$ cat src/rtl/cpu_pkg.sv
// rtl/cpu_pkg.sv - shared types and constants for the boot loader
package cpu_pkg;

   typedef enum logic [2:0] {
      ST_IDLE,
      ST_LEN,
      ST_DATA,
      ST_CSUM,
      ST_RUN,
      ST_ERROR
   } loader_state_e;

   localparam logic [1:0] ERR_NONE     = 2'b00;
   localparam logic [1:0] ERR_CSUM     = 2'b01;
   localparam logic [1:0] ERR_TIMEOUT  = 2'b10;
   localparam logic [1:0] ERR_ZERO_LEN = 2'b11;

   localparam logic [7:0] DEFAULT_SYNC_BYTE = 8'hA5;

   // States in which the inter-byte timeout is armed.
   function automatic logic in_frame(input loader_state_e s);
      return (s == ST_LEN) || (s == ST_DATA) || (s == ST_CSUM);
   endfunction

endpackage

$ cat src/rtl/boot_timeout_counter.sv
// rtl/boot_timeout_counter.sv - idle-cycle counter with expire pulse
module boot_timeout_counter #(
   parameter int unsigned TIMEOUT_CYCLES = 1024
) (
   input  logic clk,
   input  logic reset,
   input  logic clear,
   input  logic enable,
   output logic expire
);

   localparam int unsigned CW = $clog2(TIMEOUT_CYCLES) + 1;
   localparam logic [CW-1:0] LAST = CW'(TIMEOUT_CYCLES - 1);

   logic [CW-1:0] count_q, count_d;

   // Expire is independent of clear so the caller can resolve a same-cycle transfer itself.
   assign expire = enable && (count_q == LAST);

   // Next count: clear has priority, otherwise count up while enabled and saturate at LAST.
   always_comb begin
      count_d = count_q;
      if (clear) begin
         count_d = '0;
      end else if (enable && (count_q != LAST)) begin
         count_d = count_q + 1'b1;
      end
   end

   // Count register.
   always_ff @(posedge clk) begin
      if (reset) begin
         count_q <= '0;
      end else begin
         count_q <= count_d;
      end
   end

endmodule

$ cat src/rtl/boot_loader.sv
// rtl/boot_loader.sv - byte-stream program loader with checksum and CPU reset control
module boot_loader
   import cpu_pkg::*;
#(
   parameter logic [7:0]  SYNC_BYTE      = DEFAULT_SYNC_BYTE,
   parameter int unsigned ADDR_WIDTH     = 8,
   parameter logic [ADDR_WIDTH-1:0] LOAD_BASE = '0,
   parameter int unsigned TIMEOUT_CYCLES = 1024
) (
   input  logic                  clk,
   input  logic                  reset,
   input  logic                  rx_valid,
   input  logic [7:0]            rx_data,
   output logic                  rx_ready,
   input  logic                  cpu_halt,
   output logic                  imem_we,
   output logic [ADDR_WIDTH-1:0] imem_addr,
   output logic [7:0]            imem_wdata,
   output logic                  cpu_reset,
   output logic                  load_done,
   output logic                  load_error,
   output logic [1:0]            err_code
);

   loader_state_e         state_q, state_d;
   logic [7:0]            cnt_q, cnt_d;
   logic [7:0]            sum_q, sum_d;
   logic [ADDR_WIDTH-1:0] addr_q, addr_d;

   logic                  imem_we_q, imem_we_d;
   logic [ADDR_WIDTH-1:0] imem_addr_q, imem_addr_d;
   logic [7:0]            imem_wdata_q, imem_wdata_d;
   logic                  cpu_reset_q, cpu_reset_d;
   logic                  load_done_q, load_done_d;
   logic                  load_error_q, load_error_d;
   logic [1:0]            err_code_q, err_code_d;

   logic                  xfer;
   logic                  expire;
   logic                  go_error;
   logic [1:0]            err_sel;

   // While running, bytes are only taken once the CPU has halted, so a stray sync cannot reload it.
   assign rx_ready = !reset && ((state_q == ST_RUN) ? cpu_halt : 1'b1);
   assign xfer     = rx_valid && rx_ready;

   assign imem_we    = imem_we_q;
   assign imem_addr  = imem_addr_q;
   assign imem_wdata = imem_wdata_q;
   assign cpu_reset  = cpu_reset_q;
   assign load_done  = load_done_q;
   assign load_error = load_error_q;
   assign err_code   = err_code_q;

   boot_timeout_counter #(
      .TIMEOUT_CYCLES (TIMEOUT_CYCLES)
   ) u_timeout (
      .clk    (clk),
      .reset  (reset),
      .clear  (xfer || (state_d != state_q)),
      .enable (in_frame(state_q)),
      .expire (expire)
   );

   // Next-state, checksum/address datapath and registered output values.
   always_comb begin
      state_d      = state_q;
      cnt_d        = cnt_q;
      sum_d        = sum_q;
      addr_d       = addr_q;
      imem_we_d    = 1'b0;
      imem_addr_d  = imem_addr_q;
      imem_wdata_d = imem_wdata_q;
      cpu_reset_d  = cpu_reset_q;
      load_done_d  = load_done_q;
      load_error_d = load_error_q;
      err_code_d   = err_code_q;
      go_error     = 1'b0;
      err_sel      = ERR_NONE;

      case (state_q)
         ST_IDLE: begin
            if (xfer && (rx_data == SYNC_BYTE)) begin
               state_d = ST_LEN;
            end
         end
         ST_LEN: begin
            if (xfer) begin
               if (rx_data == 8'd0) begin
                  go_error = 1'b1;
                  err_sel  = ERR_ZERO_LEN;
               end else begin
                  cnt_d   = rx_data;
                  sum_d   = rx_data;
                  addr_d  = LOAD_BASE;
                  state_d = ST_DATA;
               end
            end else if (expire) begin
               go_error = 1'b1;
               err_sel  = ERR_TIMEOUT;
            end
         end
         ST_DATA: begin
            if (xfer) begin
               imem_we_d    = 1'b1;
               imem_addr_d  = addr_q;
               imem_wdata_d = rx_data;
               addr_d       = addr_q + 1'b1;
               sum_d        = sum_q + rx_data;
               cnt_d        = cnt_q - 8'd1;
               if (cnt_q == 8'd1) begin
                  state_d = ST_CSUM;
               end
            end else if (expire) begin
               go_error = 1'b1;
               err_sel  = ERR_TIMEOUT;
            end
         end
         ST_CSUM: begin
            if (xfer) begin
               if (rx_data == sum_q) begin
                  state_d     = ST_RUN;
                  cpu_reset_d = 1'b0;
                  load_done_d = 1'b1;
               end else begin
                  go_error = 1'b1;
                  err_sel  = ERR_CSUM;
               end
            end else if (expire) begin
               go_error = 1'b1;
               err_sel  = ERR_TIMEOUT;
            end
         end
         ST_RUN: begin
            if (xfer && (rx_data == SYNC_BYTE)) begin
               state_d     = ST_LEN;
               cpu_reset_d = 1'b1;
               load_done_d = 1'b0;
            end
         end
         ST_ERROR: begin
            if (xfer && (rx_data == SYNC_BYTE)) begin
               state_d      = ST_LEN;
               load_error_d = 1'b0;
               err_code_d   = ERR_NONE;
            end
         end
         default: begin
            state_d = ST_IDLE;
         end
      endcase

      // Every rejection path holds the CPU in reset and reports the cause.
      if (go_error) begin
         state_d      = ST_ERROR;
         load_error_d = 1'b1;
         err_code_d   = err_sel;
         cpu_reset_d  = 1'b1;
         load_done_d  = 1'b0;
      end
   end

   // State, datapath and output registers.
   always_ff @(posedge clk) begin
      if (reset) begin
         state_q      <= ST_IDLE;
         cnt_q        <= 8'd0;
         sum_q        <= 8'd0;
         addr_q       <= LOAD_BASE;
         imem_we_q    <= 1'b0;
         imem_addr_q  <= LOAD_BASE;
         imem_wdata_q <= 8'd0;
         cpu_reset_q  <= 1'b1;
         load_done_q  <= 1'b0;
         load_error_q <= 1'b0;
         err_code_q   <= ERR_NONE;
      end else begin
         state_q      <= state_d;
         cnt_q        <= cnt_d;
         sum_q        <= sum_d;
         addr_q       <= addr_d;
         imem_we_q    <= imem_we_d;
         imem_addr_q  <= imem_addr_d;
         imem_wdata_q <= imem_wdata_d;
         cpu_reset_q  <= cpu_reset_d;
         load_done_q  <= load_done_d;
         load_error_q <= load_error_d;
         err_code_q   <= err_code_d;
      end
   end

endmodule

$ cat config.mk
export PLATFORM = ihp-sg13g2
export DESIGN_NAME = boot_loader
export DESIGN_NICKNAME = d
export VERILOG_FILES = /design/src/rtl/cpu_pkg.sv /design/src/rtl/boot_timeout_counter.sv /design/src/rtl/boot_loader.sv
export SDC_FILE = /design/constraint.sdc
export NUM_CORES = 1
export LEC_CHECK = 0
export BUFFER_PORTS_ARGS = -buffer_cell sg13g2_buf_4
export CAP_MARGIN = 20
export CORE_MARGIN = 17
export CORE_UTILIZATION = 60
export CTS_BUF_LIST = sg13g2_buf_4 sg13g2_buf_8
export DETAILED_ROUTE_END_ITERATION = 10
export GPL_ROUTABILITY_DRIVEN = 0
export HOLD_SLACK_MARGIN = 0.06
export PLACE_DENSITY = 0.83
export SLEW_MARGIN = 20
export SYNTH_ARGS = -nofsm -noshare
export SYNTH_HDL_FRONTEND = slang
export SYNTH_SLANG_ARGS = --single-unit
$ cat constraint.sdc
create_clock -name clk -period 1.7 [get_ports clk]
set_input_delay 0.34 -clock clk [delete_from_list [all_inputs] [get_ports clk]]
set_output_delay 0.34 -clock clk [all_outputs]
set_load 0.01 [all_outputs]
-- Yosys cells after proc, flatten, opt, wreduce, memory -nomap -nowiden
Cells that the tools add are included.
W data, S select, Z words.
- bits in registers: 60
- input port bits: 12
- output and inout bits: 23
- reduce and logical (&&, ||, !) cells: 23
- equal/unequal tests: 17
- mux-type cells: 48
- bitwise operators: 1
- add/subtract/negate cells: 4
- operator list (kind ; count):
    $mux W8 ; 7
    $pmux W8 S2 ; 3
    $mux W3 ; 8
    $mux W1 ; 17
    $mux W2 ; 8
    $pmux W3 S4 ; 1
    $add A11 B1 Y11 const B ; 1
    $eq A11 B10 Y1 const B ; 1
    $ne A11 B10 Y1 const B ; 1
    $add A8 B1 Y8 const B ; 1
    $add A8 B8 Y8 ; 1
    $eq A8 B1 Y1 const B ; 1
    $eq A8 B8 Y1 ; 1
    $eq A8 B8 Y1 const B ; 1
    $logic_not A8 Y1 ; 1
    $ne A2 B2 Y1 const B ; 4
    $reduce_and A4 Y1 ; 2
    $reduce_bool A2 Y1 ; 4
    $sub A8 B1 Y8 const B ; 1
    $eq A3 B2 Y1 const B ; 2
    $eq A3 B3 Y1 const B ; 2
    $pmux W2 S3 ; 1
    $reduce_or A2 Y1 ; 3
    $logic_and A1 B1 Y1 ; 5
    11 further kinds ; 16

-- Logic depth before layout (Yosys ltp)
Gate-level depths: netlist (run 1).
- word-level depth: 11
- gate-level depth with buffers: 11
- gate-level depth less buffers: 8

-- Hierarchy
From an unflattened synthesis (run 1), not the netlist that was laid out.
- cells, all modules: 434
- area, all modules: 6386.4 µm²
- by module, submodules not included (module ; area each (µm²) ; cells each ; instances):
    boot_loader ; 5325.0 ; 366 ; 1
    boot_timeout_counter ; 1061.4 ; 68 ; 1

-- Worst setup path before layout (run 1)
No wires, ideal clock.
- path kind: input to register
- from: input port rx_data[2]
- to: register sum_q[7]
- setup time: 0.138 ns
- slack: 0.320 ns
- data arrival time: 1.242 ns
- stages: 8
- cell sequence: buf_4 -> or2_1 -> buf_1 -> nor2b_1 -> a221oi_1 -> nor2_1 -> mux2_1 -> a221oi_1
- cells in the longest elaborated chain, start to end: 3
- elaborated cells between the ends (all ways): 6
- RTL lines (element ; line ; text):
    from (decl) ; boot_loader.sv:13 ; input logic [7:0] rx_data,
    $add A8 B8 Y8 or $logic_not A8 Y1 (tied branches) ; boot_loader.sv:109, boot_loader.sv:89 ;
    $mux W8 or $ne A2 B2 Y1 (tied branches) ; n/a ;
    $pmux W8 S2 or $reduce_and A4 Y1 (tied branches) ; n/a ;
    to (signal assigned) ; boot_loader.sv:180 ; sum_q <= sum_d;
    to (decl) ; boot_loader.sv:27 ; logic [7:0] sum_q, sum_d;
Parallel ways exist; a longest one is shown, timed or not. The select of a mux whose other input is x is not followed.
A chain may end at the register's enable or synchronous reset.

-- Worst setup path in the final report (run 1)
- from: register u_timeout.count_q[1]
- to: register u_timeout.count_q[9]
- cells in the longest elaborated chain, start to end: 9
- elaborated cells between the ends (all ways): 14
- RTL lines (element ; line ; text):
    from (decl) ; boot_timeout_counter.sv:15 ; logic [CW-1:0] count_q, count_d;
    from (signal assigned) ; boot_timeout_counter.sv:35 ; count_q <= count_d;
    $eq A11 B10 Y1 ; boot_timeout_counter.sv:18 ; assign expire = enable && (count_q == LAST);
    $logic_and A1 B1 Y1 ; boot_timeout_counter.sv:18 ;
    $mux W1 ; boot_loader.sv:98, boot_loader.sv:114, boot_loader.sv:129 ;
    $mux W1, on equally long branches ; boot_loader.sv:120, boot_loader.sv:88, boot_loader.sv:104 ;
    $pmux W1 S3 ; boot_loader.sv:81 ; case (state_q)
    $mux W3 ; boot_loader.sv:154 ; if (go_error) begin
    $ne A3 B3 Y1 ; boot_loader.sv:60 ; .clear (xfer || (state_d != state_q)),
    $logic_or A1 B1 Y1 ; boot_loader.sv:60 ;
    $reduce_or A2 Y1 (no line) ; n/a ;
Parallel ways exist; a longest one is shown, timed or not.

==> results of run 1 <==
[worst min-delay path by stage]
stage                               startpoint                   end  slack (ns)  cells past startpoint
after floorplan           u_timeout.count_q[9]  u_timeout.count_q[9]        0.27                      2
after global placement    u_timeout.count_q[9]  u_timeout.count_q[9]        0.29                      2
after detailed placement         imem_wdata[4]         imem_wdata[4]        0.29                      2
after CTS                                reset              cnt_q[6]        0.18                      2
after global routing                     reset              cnt_q[6]        0.17                      2
final                                    reset              cnt_q[6]        0.18                      2
[state kept, by name, summed over array words and instances, names as in the netlist]
name	cells
load_error	1
cnt_q	8
imem_addr	8
imem_we	1
u_timeout.count_q	11
addr_q	8
cpu_reset	1
load_done	1
state_q	3
sum_q	8
err_code	2
imem_wdata	8
[synthesized netlist by cell type (11+ instances only)]
master and n:
nor2_1 46, a22oi_1 13, a21o_1 11, nand2_1 59, and2_1 12, nor3_1 11
nand3_1 16, a21oi_1 46, inv_1 13, buf_1 17, nor2b_1 14, o21ai_1 30
dfrbpq_1 60
[metrics by stage]
stage               util (%)  hold WS, ns
global route            73.2        0.171
finish                  73.2        0.185
global placement        69.4        0.289
floorplan                  -        0.275
detailed placement      69.4        0.294
CTS                     73.2        0.176
[power breakdown]
group          switching (mW)  total, mW  internal (mW)
clock network           0.409       1.12          0.715
logic                  0.0743      0.110         0.0352
registers            0.000192       1.91           1.91
[cell families after synthesis]
logic type	Yosys count	synth area share, %
AND/OR/NAND/NOR	208	27.5
AO/OA/AOI/OAI	107	16.0
flip-flops	60	43.8
buffers and inverters	52	7.84
XOR/XNOR	17	3.68
multiplexers	4	1.08
other	1	0.108
[cell type report]
cell class	instances	area (sq um)	share of cell area, %
timing repair buffer	69	751	9.56
multi-input combinational	336	3240	41.2
tie	60	435	5.54
sequential	60	2940	37.4
clock inverter	4	21.8	0.277
inverter	14	78.0	0.993
clock buffer	17	392	4.99
[layer usage]
metal   global-route usage [%]  up-vias
Metal5                       0        -
Metal4                   0.477        2
Metal3                    14.4      108
Metal2                    23.8     1525
Metal1                       -     1745
==> impl_metrics.toml, run 1 <==
[synth]
ys_types = 38
yosysWarnings = 1
synth_seq_cells = 60
syn_inst = 449
synth.avg_cell_area_sq_um = 14.9
synth_top_area_share_pct = 43.8
synth_flop_cell = "dfrbpq_1"
ys_seq_area_share_pct = 43.8
yosys.area.top_type = "dfrbpq_1"
yosys-top-cells-area = "dfrbpq_1 (44%), nand2_1 (6.4%), a21oi_1 (6.2%), nor2_1 (5.0%), o21ai_1 (4.1%)"
syn-cell-area_sq_um = 6710

[floorplanning]
core_area_sq_um = 10700
nWellTaps = 0
die_x_um = 140
ios = 35
dieArea_sq_um = 19500
start_util_pct = 62.5
fp.dieH_um = 140
num_rows = 27

[sta]
layout_setup_ws_ns = 0.262
slew_violations = 0
slew_headroom_pct = 89.9
finalHoldViolCount = 0
drv_fanout = 1
rsz0062_at_grt = "false"
period_share_pct = 84.6
fmax_mhz = 695
finalClockSkew_ns = 0.00513
final-setup-viol-count = 0
fin_setup_tns_ns = 0
worst_slew_pin_slew_ns = 0.254
period_needed_ns = 1.44

[outcome]
outcome = "complete, but fails checks"
violations = "max-fanout violations"

[worst_setup_path]
reg2regPathDepth = 7
crit_required_ns = 1.92
cp.buffers_inverters = 1
cp_data_arrival_time_ns = 1.66
startpoint_type = "flop"
r2r-end = "u_timeout.count_q[9]"
cp-endpoint = "u_timeout.count_q[9]"
r2r_slack_ns = 0.26
path_delay_family = "simple AND/OR/NAND/NOR gates"
crit_slowest_cell = "nor4_2"
end_kind = "flop"
max_stage_delay_ns = 0.25
crit_type = "reg -> reg"
startpoint = "u_timeout.count_q[1]"
regToRegStartpoint = "u_timeout.count_q[1]"
cp_num_cells = 7
path_cells = "nand3_1 > nor4_2 > a22oi_1 > o21ai_1 > a21o_1 > buf_1 > nor3_1"
path_max_fanout = 8

[detailed_routing]
postRouteAntennaNets = 0
wirelength_mm = 12.7
wl_per_cell_um = 22.7
first_pass_iters = 4
vias = 3380
metal2Wirelength_mm = 6.52
drc = 0
wl_metal3_mm = 5.61
drt-initial-drc-count = 190
routed.top_layer = "Metal5"
vias_per_cell = 6.04
wl_metal4_um = 551

[cells_and_area]
postLayoutCellArea_sq_um = 7850
drive_gt1_share_pct = 12.0
layout_common_cells = "dfrbpq_1 (60), tiehi (60), nand2_1 (59), nor2_1 (46), a21oi_1 (46)"
antenna-diode-count = 0
area_growth_pct = 17.1
fill_cells = 494
fin_cells = 560
finalNetCount = 570

[cts]
cts_setup_buffers = 0
htree_levels = 4
cts_resized = 0
clock_latency_ns = 0.33
cts_made_buffers = 17
cts_sinks = 60
clk_pin_slew_ns = 0.03
cts_tree = "built"
cts_root_buf = "buf_4"
clk_path_buf_depth = 2
ctsHoldBuffers = 0

[min_path]
hold_class = "in -> reg"

[grt]
grt_pass1_vias = 3409
grt-ovfl-total = 0
antenna_found_initial = 0
grt_max_degree = 17
grt_pass1_wl_mm = 20.9
grt_usage_pct = 9.38

[job]
cap_violations = 0

[power]
p_leak_nw = 225
vdd_drop_max_uv = 4380
powerDensity_nw_per_um2 = 400
total_power_mw = 3.14

[place]
post-place-cells = 539
placed_cell_area_sq_um = 7440
dpl_worst_slack_ns = 0.158
numPortBuffers = 34
place.detailed.hpwl_mm = 9.72
Power figures use the tool's default switching activity.
==> run 2, diff against run 1 <==
- ABC_AREA: not set -> 1
- CORE_UTILIZATION: 60 -> 54
- PLACE_DENSITY: 0.83 -> 0.8
- clock period: 1.7 -> 1.2 ns (I/O delays scaled with it)
==> impl_metrics.toml, run 2 <==
[worst_setup_path]
path_max_fanout = 6
regToRegStartpoint = "state_q[1]"
crit_slowest_cell = "dfrbpq_2"
startpoint_type = "flop"
cpMostUsedCell = "nor2_2"
startpoint = "state_q[1]"
max_stage_delay_ns = 0.21
end_kind = "flop"
path_cells = "inv_4 > nand2_2 > nor2_2 > a21oi_2 > nand2_2 > buf_8 > nor3_2 > nor2_2 > buf_2 > nor2_2 > nand2_2 > buf_1 > nor2_2 > buf_1 > nor3_2"
crit_required_ns = 1.41
cp_data_arrival_time_ns = 1.77
crit_type = "reg -> reg"

[outcome]
violations = "max-fanout violations, negative setup slack"
outcome = "complete, but fails checks"

[sta]
slew_headroom_pct = 89.6
finalClockSkew_ns = 0.00747
rsz0062_at_grt = "true"
final-setup-viol-count = 60
fin_setup_tns_ns = -11.63
fmax_mhz = 643
drv_fanout = 1
slew_violations = 0
finalHoldViolCount = 0
period_needed_ns = 1.56
period_share_pct = 130
worst_slew_pin_slew_ns = 0.261
layout_setup_ws_ns = -0.355

[cts]
htree_levels = 4
cts_sinks = 60
ctsHoldBuffers = 0
clock_latency_ns = 0.34
clk_path_buf_depth = 2
cts_root_buf = "buf_4"
cts_made_buffers = 17
cts_tree = "built"
clk_pin_slew_ns = 0.04

[floorplanning]
die_x_um = 137
fp.dieH_um = 137
nWellTaps = 0
core_area_sq_um = 10100
dieArea_sq_um = 18900
ios = 35
num_rows = 26
start_util_pct = 57.2

[grt]
grt_pass1_wl_mm = 24.9
grt_pass1_vias = 3792
grt_max_degree = 17
grt-ovfl-total = 0
grt_usage_pct = 11.7
antenna_found_initial = 0

[min_path]
worstHoldStart = "rx_data[5]"
hold_class = "in -> reg"

[synth]
syn-cell-area_sq_um = 5780
synthTopCellsByCount = "dfrbpq_1 (60), a21oi_1 (58), inv_1 (50), nor2_1 (49), o21ai_1 (41)"
yosys.area.top_type = "dfrbpq_1"
syn_inst = 390
synth.avg_cell_area_sq_um = 14.8
yosysMostFrequentCell = "dfrbpq_1"
ys_seq_area_share_pct = 50.9
synth_seq_cells = 60
synth_flop_cell = "dfrbpq_1"
yosys-top-cells-area = "dfrbpq_1 (51%), a21oi_1 (9.1%), o21ai_1 (6.4%), nor2_1 (6.2%), nand2_1 (4.9%)"
yosysWarnings = 1
ys_types = 29
synth_top_area_share_pct = 50.9

[detailed_routing]
postRouteAntennaNets = 0
vias_per_cell = 6.44
routed.top_layer = "Metal5"
drc = 0
wl_per_cell_um = 29.9
wirelength_mm = 20.0
wl_metal3_mm = 6.97
wl_metal4_mm = 3.54
metal2Wirelength_mm = 9.41
first_pass_iters = 5
drt-initial-drc-count = 579
vias = 4310

[cells_and_area]
fin_util_pct = 90.9
postLayoutCellArea_sq_um = 9180
area_growth_pct = 58.8
top_register = "u_timeout.count_q"
drive_gt1_share_pct = 28.3
finalNetCount = 668
antenna-diode-count = 0
final_common_cell = "buf_1"
largest_reg_flops = 11
layout_common_cells = "buf_1 (128), inv_1 (60), tiehi (60), dfrbpq_1 (53), o21ai_1 (41)"
fin_cells = 669

[power]
vdd_drop_max_uv = 4530
power_frac_clock_pct = 37.5
switchingPower_uw = 833
p_sw_share_pct = 17.9
p_leak_nw = 153
powerDensity_nw_per_um2 = 506
pwr-share-comb_pct = 4.4
p_int_mw = 3.81
sequentialPowerShare_pct = 58.1

[place]
place.detailed.hpwl_mm = 9.34
numPortBuffers = 34
placed_cell_area_sq_um = 7690
post-place-cells = 603

[job]
cap_violations = 0
==> run 2: cell count changes in the layout (fill, tap and decap cells not counted), sizes merged, moves of 8 or more <==
cell / delta
buf: +131
inv: +48
nand2: -20
a22oi: -13
a21oi: +12
nor2b: -11
o21ai: +11
a21o: -10
nor3: +10
nand3: -9
and2: -8
==> run 2: timing repair <==
item / 4_1_cts / 5_1_grt
setup endpoints to repair: 59 / 61
hold endpoints to repair: 0 / 0
pin swaps: 19 / 30
gates resized for setup: 72 / 56
setup buffers: 20 / 26
==> run 2: kinds of logic (layout without fill, tap and decap cells) <==
kind of cell | after synthesis | count (layout) | synth area share [%]
xor+xnor | 14 | 14 | 3.52
simple gates | 147 | 147 | 22.0
buf+inv | 63 | 283 | 6.50
compound gates | 105 | 105 | 17.0
other cells | 1 | 60 | 0.126
flops | 60 | 60 | 50.9
==> run 2: metal layers <==
| layer | up-vias | GRT usage [%] |
|---|---|---|
| Metal3 | 487 | 14.8 |
| Metal4 | 21 | 2.34 |
| Metal1 | 1840 | - |
| Metal5 | - | 0 |
| Metal2 | 1962 | 32.1 |
==> run 2: layout make-up <==
cell class                      count  area (sq um)
Sequential cell                    60          2950
Multi-Input combinational cell    266          2840
Timing Repair Buffer              200          2180
Fill cell                         244           916
Tie cell                           60           435
Clock buffer                       17           392
Inverter                           51           296
Clock inverter                     15          81.6
==> run 2: power by group through the flow <==
| stage | Clock, mW | Sequential [mW] | Combinational, mW |
|---|---|---|---|
| floorplan | 0 | 2.73 | 0.0670 |
| global placement | 0 | 2.73 | 0.144 |
| detailed placement | 0 | 2.73 | 0.147 |
| CTS | 1.69 | 2.70 | 0.157 |
| global route | 1.84 | 2.70 | 0.216 |
| finish | 1.74 | 2.70 | 0.204 |
==> run 2: worst paths after layout <==
| path | end | slack, ns | depth (start not counted) |
|---|---|---|---|
| setup reg to reg | addr_q[3] | -0.36 | 15 |
| setup / recovery | addr_q[3] | -0.36 | 15 |
| hold / removal | imem_wdata[5] | 0.19 | 4 |
| hold reg to reg | imem_addr[5] | 0.31 | 2 |
==> run 2: critical path: cells and delay by family (launching register included) <==
family	cells	cell delay (ns)
and+or+nand+nor	9	0.67
buffers and inverters	5	0.46
DFF	1	0.21
AOI/OAI and AO/OA	1	0.09
==> run 2: per-stage QoR <==
stage	power [mW]	hold slack (ns)	setup WS, ns
floorplan	2.79	0.267	-0.0892
global placement	2.87	0.279	-0.280
detailed placement	2.87	0.282	-0.318
CTS	4.54	0.143	-0.177
global route	4.75	0.171	-0.419
finish	4.65	0.191	-0.355
==> run 3, diff against run 2 <==
- SYNTH_HIERARCHICAL: not set -> 1
==> impl_metrics.toml, run 3 <==
[outcome]
outcome = "complete, but fails checks"
violations = "max-fanout violations, negative setup slack"

[synth]
muxShareOfSynthArea_pct = 0
synth.avg_cell_area_sq_um = 14.2
yosys.area.top_type = "dfrbpq_1"
syn-cell-area_sq_um = 5970
synthTopCellsByCount = "dfrbpq_1 (60), inv_1 (58), a21oi_1 (56), nand2_1 (51), nor2_1 (45)"
synth_comb_area_leader = "simple AND/OR/NAND/NOR gates"
syn_inst = 422
synth_seq_cells = 60
synth_top_area_share_pct = 49.2
synth_flop_cell = "dfrbpq_1"
synthXorXnorAreaFrac_pct = 2.92
yosysWarnings = 4
yosys.area_share.simple_pct = 24.6
yosys-top-cells-area = "dfrbpq_1 (49%), a21oi_1 (8.5%), o21ai_1 (6.4%), nand2_1 (6.2%), nor2_1 (5.5%)"
ys_seq_area_share_pct = 49.2
ys_types = 25
synth-compound-area-share_pct = 16.2
yosysMostFrequentCell = "dfrbpq_1"

[worst_setup_path]
cpMostUsedCell = "nor2_2"
startpoint_type = "flop"
path_max_fanout = 7
cp.buffers_inverters = 3
end_kind = "flop"
crit_required_ns = 1.40
path_delay_family = "simple AND/OR/NAND/NOR gates"
cp_data_arrival_time_ns = 1.89
path_cells = "nand2_2 > nor3_2 > nand3_1 > nor2_2 > nand3_1 > nor2_2 > nand2_2 > nor2_2 > nor2b_2 > inv_2 > nor3_2 > nand2_1 > nand3_1 > nor2_2 > buf_8 > inv_4 > nor3_2"
crit_type = "reg -> reg"
max_stage_delay_ns = 0.20
crit_slowest_cell = "dfrbpq_2"

[cts]
cts_tree = "built"
cts_root_buf = "buf_4"
cts_made_buffers = 17
clock_latency_ns = 0.34
htree_levels = 4
ctsHoldBuffers = 0
clk_path_buf_depth = 2
cts_sinks = 60
clk_pin_slew_ns = 0.03

[sta]
layout_setup_ws_ns = -0.487
period_share_pct = 141
finalClockSkew_ns = 0.00640
finalHoldViolCount = 0
fmax_mhz = 593
fin_setup_tns_ns = -9.17
worst_slew_pin_slew_ns = 0.289
slew_headroom_pct = 88.5
period_needed_ns = 1.69
slew_violations = 0
drv_fanout = 1
final-setup-viol-count = 48
timing.hold.ws_ns = 0.143
rsz0062_at_grt = "true"

[job]
cap_violations = 0

[cells_and_area]
drive_gt1_share_pct = 20.9
area_growth_pct = 46.5
antenna-diode-count = 0
fin_cells = 683
postLayoutCellArea_sq_um = 8750
finalNetCount = 683
largest_reg_flops = 11
layout_common_cells = "buf_1 (120), inv_1 (64), tiehi (60), dfrbpq_1 (55), a21oi_1 (49)"
fin_util_pct = 81.9
final_common_cell = "buf_1"
top_register = "u_timeout/count_q"

[grt]
grt_pass1_vias = 3649
grt_usage_pct = 10.6
antenna_found_initial = 0
grt_max_degree = 17
grt-ovfl-total = 0
grt_pass1_wl_mm = 23.1

[detailed_routing]
vias = 3928
wirelength_mm = 15.2
wl_per_cell_um = 22.3
postRouteAntennaNets = 0
drt-initial-drc-count = 291
vias_per_cell = 5.75
first_pass_iters = 5
drc = 0

[floorplanning]
die_x_um = 139
dieArea_sq_um = 19400
start_util_pct = 55.9
core_area_sq_um = 10700
fp.dieH_um = 139
num_rows = 27
ios = 35
nWellTaps = 0

[place]
placed_cell_area_sq_um = 7860
place.detailed.hpwl_mm = 9.77
post-place-cells = 628
dpl_worst_slack_ns = -0.420
numPortBuffers = 34

[power]
powerDensity_nw_per_um2 = 521
p_leak_nw = 190
total_power_mw = 4.56
vdd_drop_max_uv = 4990

[min_path]
hold_class = "in -> reg"
==> run 3: cell types whose count changed after synthesis, moves of 3 or more <==
cell,change
nand3_1,+8
nor3_2,-4
nor2_1,-4
nand2_1,+12
xor2_1,-3
inv_1,+8
nand4_1,+4
nor3_1,+8
nor2b_1,+7
nand2b_1,+3
nor4_1,-4
==> run 3: final cells by class <==
| class | instances | area, sq um |
|---|---|---|
| flip-flops and latches | 60 | 2950 |
| multi-input cells | 290 | 2800 |
| fillers | 390 | 1930 |
| repair buffers | 184 | 1760 |
| tie cells | 60 | 435 |
| clock buffers | 17 | 392 |
| inverters | 58 | 337 |
| clock inverters | 14 | 76.2 |
==> run 3: tightest hold or removal path: stages <==
cell and delay (ns):
buf_4 0.06, inv_2 0.03, buf_1 0.06, a21oi_1 0.05
==> run 3: per-layer routing <==
metal	up-vias	global-route usage (%)	wire length (um)
Metal1	1893	-	-
Metal2	1760	29.9	7950
Metal3	272	13.6	5520
Metal4	3	1.44	1730
Metal5	-	0	17
==> run 3: worst paths after layout <==
check | depth (start not counted) | startpoint | endpoint | slack (ns)
setup reg to reg | 17 | u_timeout/count_q[0] | u_timeout/count_q[10] | -0.49
hold reg to reg | 2 | load_done | load_done | 0.30
setup / recovery | 17 | u_timeout/count_q[0] | u_timeout/count_q[10] | -0.49
hold / removal | 4 | rx_data[3] | imem_wdata[3] | 0.14
==> run 3: where the power goes <==
group	total (mW)	switching (mW)	internal (mW)
Clock	1.69	0.650	1.04
Sequential	2.70	0.000227	2.70
Combinational	0.169	0.109	0.0591
==> run 3: timing repair <==
action / 4_1_cts / 5_1_grt
setup buffers: 29 / 5
gates resized for setup: 31 / 32
pin swaps: 13 / 10
cloned: 0 / 0
setup endpoints to repair: 59 / 60
==> run 3: cells by family after synthesis <==
family / Yosys count
and+or+nand+nor: 174
buffers and inverters: 70
xor gates and xnor gates: 12
other: 2
DFF: 60
AOI/OAI and AO/OA: 104
